[src/rtl/scroll_pointer_ctrl_if.sv]
// Button/switch inputs and pointer outputs of the scroll pointer controller.
// The master drives the raw buttons; the controller (slave) drives the pointer side.
interface scroll_pointer_ctrl_if;
  logic       btn_step;
  logic       btn_mode;
  logic       dir;
  logic [3:0] pointer;
  logic       auto_mode;
  logic       step_pulse;

  modport master (
    output btn_step, btn_mode, dir,
    input  pointer, auto_mode, step_pulse
  );

  modport slave (
    input  btn_step, btn_mode, dir,
    output pointer, auto_mode, step_pulse
  );
endinterface

[src/rtl/scroll_pointer_ctrl.sv]
// Message pointer controller for the rotating seven-segment display.
// Provides auto/manual rotation, a debounced manual step and direction control.
module scroll_pointer_debounce #(
  parameter int DEBOUNCE_CYCLES = 20000
) (
  input  logic clk,
  input  logic reset,
  input  logic sync_i,
  output logic press_o
);
  localparam int CNT_W = (DEBOUNCE_CYCLES > 2) ? $clog2(DEBOUNCE_CYCLES) : 1;
  localparam logic [CNT_W-1:0] CNT_LAST = CNT_W'(DEBOUNCE_CYCLES - 1);
  localparam logic [CNT_W-1:0] CNT_ONE  = CNT_W'(1);

  typedef enum logic [1:0] {
    IDLE      = 2'd0,
    ARMING    = 2'd1,
    HELD      = 2'd2,
    RELEASING = 2'd3
  } state_e;

  state_e           state_q, state_d;
  logic [CNT_W-1:0] cnt_q, cnt_d;
  logic             press_q, press_d;

  always_ff @(posedge clk or posedge reset) begin
    if (reset) begin
      state_q <= IDLE;
      cnt_q   <= '0;
      press_q <= 1'b0;
    end else begin
      state_q <= state_d;
      cnt_q   <= cnt_d;
      press_q <= press_d;
    end
  end

  // The count holds the number of stable samples seen so far; the sample that
  // would bring it to DEBOUNCE_CYCLES completes the transition instead.
  always_comb begin
    state_d = state_q;
    cnt_d   = cnt_q;
    unique case (state_q)
      IDLE: begin
        if (sync_i) begin
          state_d = ARMING;
          cnt_d   = CNT_ONE;
        end
      end
      ARMING: begin
        if (!sync_i) begin
          state_d = IDLE;
          cnt_d   = '0;
        end else if (cnt_q == CNT_LAST) begin
          state_d = HELD;
          cnt_d   = '0;
        end else begin
          cnt_d = cnt_q + CNT_ONE;
        end
      end
      HELD: begin
        if (!sync_i) begin
          state_d = RELEASING;
          cnt_d   = CNT_ONE;
        end
      end
      RELEASING: begin
        if (sync_i) begin
          state_d = HELD;
          cnt_d   = '0;
        end else if (cnt_q == CNT_LAST) begin
          state_d = IDLE;
          cnt_d   = '0;
        end else begin
          cnt_d = cnt_q + CNT_ONE;
        end
      end
      default: begin
        state_d = IDLE;
        cnt_d   = '0;
      end
    endcase
  end

  always_comb begin
    press_d = (state_q == ARMING) && sync_i && (cnt_q == CNT_LAST);
  end

  assign press_o = press_q;
endmodule

module scroll_pointer_ctrl #(
  parameter int DEBOUNCE_CYCLES = 20000,
  parameter int STEP_PERIOD     = 8388607
) (
  input  logic                 clk,
  input  logic                 reset,
  scroll_pointer_ctrl_if.slave bus
);
  localparam int PER_W = (STEP_PERIOD > 2) ? $clog2(STEP_PERIOD) : 1;
  localparam logic [PER_W-1:0] PER_RELOAD = PER_W'(STEP_PERIOD - 1);
  localparam logic [PER_W-1:0] PER_ONE    = PER_W'(1);

  // Bit order in the synchronizer vectors: {dir, mode, step}.
  logic [2:0]       meta_q, sync_q;
  logic             step_press, mode_press;
  logic [PER_W-1:0] period_q, period_d;
  logic [3:0]       pointer_q, pointer_d;
  logic             auto_q, auto_d;
  logic             pulse_q, pulse_d;
  logic             expire, do_step;

  function automatic logic [3:0] step_ptr(input logic [3:0] ptr, input logic dec);
    return dec ? (ptr - 4'd1) : (ptr + 4'd1);
  endfunction

  always_ff @(posedge clk or posedge reset) begin
    if (reset) begin
      meta_q <= '0;
      sync_q <= '0;
    end else begin
      meta_q <= {bus.dir, bus.btn_mode, bus.btn_step};
      sync_q <= meta_q;
    end
  end

  scroll_pointer_debounce #(.DEBOUNCE_CYCLES(DEBOUNCE_CYCLES)) u_db_step (
    .clk     (clk),
    .reset   (reset),
    .sync_i  (sync_q[0]),
    .press_o (step_press)
  );

  scroll_pointer_debounce #(.DEBOUNCE_CYCLES(DEBOUNCE_CYCLES)) u_db_mode (
    .clk     (clk),
    .reset   (reset),
    .sync_i  (sync_q[1]),
    .press_o (mode_press)
  );

  // A timer expiry is ignored while the mode is toggling, since the mode change
  // restarts the period; a step press always wins and merges with an expiry.
  always_comb begin
    auto_d    = auto_q ^ mode_press;
    expire    = auto_q && !mode_press && (period_q == '0);
    do_step   = step_press || expire;
    period_d  = period_q - PER_ONE;
    if (!auto_d || mode_press || do_step) begin
      period_d = PER_RELOAD;
    end
    pointer_d = do_step ? step_ptr(pointer_q, sync_q[2]) : pointer_q;
    pulse_d   = do_step;
  end

  always_ff @(posedge clk or posedge reset) begin
    if (reset) begin
      period_q  <= PER_RELOAD;
      pointer_q <= '0;
      auto_q    <= 1'b1;
      pulse_q   <= 1'b0;
    end else begin
      period_q  <= period_d;
      pointer_q <= pointer_d;
      auto_q    <= auto_d;
      pulse_q   <= pulse_d;
    end
  end

  assign bus.pointer    = pointer_q;
  assign bus.auto_mode  = auto_q;
  assign bus.step_pulse = pulse_q;
endmodule

[src/flat_wrapper.sv]
// flat-port wrapper written by rule: the top's interface ports become plain ports
module scroll_pointer_ctrl_flat 
#(
  parameter int DEBOUNCE_CYCLES = 20000,
  parameter int STEP_PERIOD     = 8388607
)
  (clk, reset, bus_btn_step, bus_btn_mode, bus_dir, bus_pointer, bus_auto_mode, bus_step_pulse);
  scroll_pointer_ctrl_if bus_i ();
  input  logic clk;
  input  logic reset;
  input wire logic [$bits(bus_i.btn_step)-1:0] bus_btn_step;
  input wire logic [$bits(bus_i.btn_mode)-1:0] bus_btn_mode;
  input wire logic [$bits(bus_i.dir)-1:0] bus_dir;
  output wire logic [$bits(bus_i.pointer)-1:0] bus_pointer;
  output wire logic [$bits(bus_i.auto_mode)-1:0] bus_auto_mode;
  output wire logic [$bits(bus_i.step_pulse)-1:0] bus_step_pulse;
  assign bus_i.btn_step = bus_btn_step;
  assign bus_i.btn_mode = bus_btn_mode;
  assign bus_i.dir = bus_dir;
  assign bus_pointer = bus_i.pointer;
  assign bus_auto_mode = bus_i.auto_mode;
  assign bus_step_pulse = bus_i.step_pulse;
  scroll_pointer_ctrl #(.DEBOUNCE_CYCLES(DEBOUNCE_CYCLES), .STEP_PERIOD(STEP_PERIOD)) u_core (.clk(clk), .reset(reset), .bus(bus_i));
endmodule
[config.mk]
export PLATFORM = ihp-sg13g2
export DESIGN_NAME = scroll_pointer_ctrl_flat
export DESIGN_NICKNAME = d
export VERILOG_FILES = /design/src/rtl/scroll_pointer_ctrl_if.sv /design/src/rtl/scroll_pointer_ctrl.sv /design/src/flat_wrapper.sv
export SDC_FILE = /design/constraint.sdc
export NUM_CORES = 1
export LEC_CHECK = 0
export BUFFER_PORTS_ARGS = -buffer_cell sg13g2_buf_1
export CAP_MARGIN = 20
export CORE_MARGIN = 20
export CORE_UTILIZATION = 40
export CTS_CLUSTER_SIZE = 7
export DETAILED_ROUTE_END_ITERATION = 10
export PLACE_DENSITY = 0.59
export SLEW_MARGIN = 10
export SYNTH_ARGS = -nofsm -noshare
export SYNTH_HDL_FRONTEND = slang
export SYNTH_SLANG_ARGS = --single-unit
[constraint.sdc]
create_clock -name clk -period 3.7 [get_ports clk]
set_input_delay 0.925 -clock clk [delete_from_list [all_inputs] [get_ports clk]]
set_output_delay 0.925 -clock clk [all_outputs]
set_load 0.005 [all_outputs]
==> results.toml <==
[status]
status = "finished with violations"
violations = "max-fanout violations"

[sta]
finalCritPeriodShare = 0.437
fmax_ghz = 0.618
setup_tns_ns = 0
post-route-min-period_ns = 1.62
worst_pin_slew_ns = 0.419
drv_fanout = 1
grt_setup_unrepaired = "false"
setup_viol = 0
relSlewSlack = 0.833
final_hold_viol_count = 0
slew_viol_final = 0
skew_ns = 0.00424

[critical_path]
r2r-start = "u_core.period_q[3]"
reg2reg_slack_ns = 2.12
crit_end = "bus_pointer[0]"
path_buf_inv = 1
arrival_ns = 0.69
r2r_cells = 6
worstSetupStartpointType = "flip-flop"
crit_fanout = 7
cp_cell_sequence = "buf_1"
path_class = "reg2out"
slowest_delay_ns = 0.25
r2r-end = "u_core.period_q[6]"
cpMaxStageDelayCell = "dfrbpq_1"
crit_family = "flip-flops"
crit_cells = 1
worst_ep_required_time_ns = 2.77
end_kind = "output pin"
critPathLaunch = "u_core.bus.pointer[0]"

[grt]
antenna_found_initial = 0
grt_pass1_vias = 2616
grt_overflow = 0
gr-usage-all-layers = 0.0462
grt_pass1_wl_um = 15100
grt_max_degree = 17

[final_layout]
nets = 410
syn2layout_area_growth_pct = 7.94
drive_gt1_frac = 0.0607
n_antenna_cell = 0
n_fill_cell = 908

[synth]
synth-simple-area-share = 0.244
synth_xor_area_frac = 0.0681
synth_common_cells = "dfrbpq_1, o21ai_1, nand2_1, nor2_1, nand3_1"
synth-compound-area-share = 0.108
synth_comb_area_leader = "simple AND/OR/NAND/NOR gates"
synth_nets = 375
synthCells = 370
synth_top_cell_by_area = "dfrbpq_1"
ys_seq_area_frac = 0.544
syn_area_um2 = 6400
synth.most_common_cell = "dfrbpq_1"
yosys_warnings = 1
synth_seq_cells = 71
synth.area.top_cells = "dfrbpq_1, o21ai_1, xnor2_1, nand2_1, nor2_1"
yosys-mux-area-fraction = 0.00284
ys_types = 31
syn_avg_cell_area_um2 = 17.3
synth_top_area_frac = 0.544
synth_ff_type = "dfrbpq_1"

[die]
fp-row-count = 32
taps = 0
die_h_um = 166
fp.dieW_um = 166
core_area_um2 = 15300
die-area_um2 = 27700
start_util = 0.419
pin_count = 11

[placed_design]
io_buffer_count = 10
hpwl_um = 6500
gp_congestion = 0.492

[clock_tree]
cts_setup_buffers = 0
numCtsBuffers = 17
cts_tree = "built"
cts_max_level = 4
worstSkewPairLatency_ns = 0.33
postCtsHoldBufs = 0
clock-root-buffer = "buf_4"
cts_sinks = 71
clock_path_buffers = 2
cts.reportedPaths.clkPinSlew_ns = 0.03
post_cts_resized = 0

[detailed_routing]
metal4_length_um = 158
wl_per_cell_um = 21.8
routed_wl_um = 8990
drt_iter0_drc = 116
drc = 0
drtPass1Iterations = 4
vias = 2652
ant_nets = 0
metal3_length_um = 3960
wl_metal2_um = 4870
vias_per_cell = 6.44

[pwr]
total_power_mw = 1.62
ir_drop_mv = 13.7
leakagePower_nw = 553
power_density_nw_per_um2 = 235

[min_path]
hold_class = "reg2reg"

[run]
maxCapViolCount = 0
power by group:
group | switching (mW) | internal [mW] | total (mW)
clock | 0.207 | 0.332 | 0.540
sequential | 0.00737 | 1.04 | 1.05
combinational | 0.0259 | 0.0110 | 0.0369
state kept, by name (all words and copies together) (netlist names):
register,flops
u_core.period_q,23
u_core.u_db_mode.cnt_q,15
u_core.u_db_step.cnt_q,15
u_core.bus.pointer,4
u_core.meta_q,3
u_core.sync_q,3
u_core.u_db_mode.state_q,2
u_core.u_db_step.state_q,2
u_core.bus.auto_mode,1
u_core.bus.step_pulse,1
u_core.u_db_mode.press_o,1
u_core.u_db_step.press_o,1
cell type report:
type / instances / area (µm²) / area share
inverters: 16 / 87.1 / 0.0126
clock inverters: 9 / 49.0 / 0.00710
flip-flops and latches: 71 / 3480 / 0.504
clock buffers: 17 / 392 / 0.0568
multi-input cells: 272 / 2700 / 0.391
repair buffers: 27 / 196 / 0.0284
placed cells by master (no fill, tap or decap), types with 6 or more instances in the layout:
master and n:
dfrbpq_1 71, o21ai_1 43, nand2_1 34, nor2_1 32
buf_1 27, nand3_1 25, inv_1 25, xnor2_1 18
a21oi_1 16, buf_8 16, xor2_1 12, nor4_1 12
a21o_1 12, nand4_1 11, nor3_1 11, and2_1 10
nand2b_1 6
kinds of logic after synthesis:
kind of cell | Yosys count
buffers and inverters | 27
AND/OR/NAND/NOR | 170
AO/OA/AOI/OAI | 71
multiplexers | 1
flip-flops | 71
XOR/XNOR | 30
worst reg2reg max path: cells and delay by family (launching register included):
family	cells	stage delay [ns]
buf+inv	1	0.24
flops	1	0.19
compound gates	1	0.35
simple gates	4	0.70
worst min path at each step:
stage	start	end	slack, ns	cells after the start
floorplan	u_core.meta_q[0]	u_core.sync_q[0]	0.18	0
global placement	u_core.meta_q[0]	u_core.sync_q[0]	0.18	0
detailed placement	u_core.meta_q[0]	u_core.sync_q[0]	0.18	0
CTS	u_core.meta_q[0]	u_core.sync_q[0]	0.19	0
global route	u_core.meta_q[0]	u_core.sync_q[0]	0.20	0
finish	u_core.meta_q[0]	u_core.sync_q[0]	0.19	0
through the flow:
stage	setup slack [ns]	cell area (µm²)	util	cells	hold slack (ns)
global placement	1.83	6460	0.423	386	0.184
global route	1.94	6900	0.452	412	0.196
detailed placement	1.79	6460	0.423	386	0.184
finish	2.08	6900	0.452	412	0.193
CTS	2.05	6900	0.452	412	0.193
floorplan	1.33	6400	-	370	0.184
metal layers:
metal,global-route usage,part of all wire
Metal5,0,0
Metal4,0,0.018
Metal3,0.0724,0.44
Metal2,0.117,0.54
(Power assumes the default switching activity.)
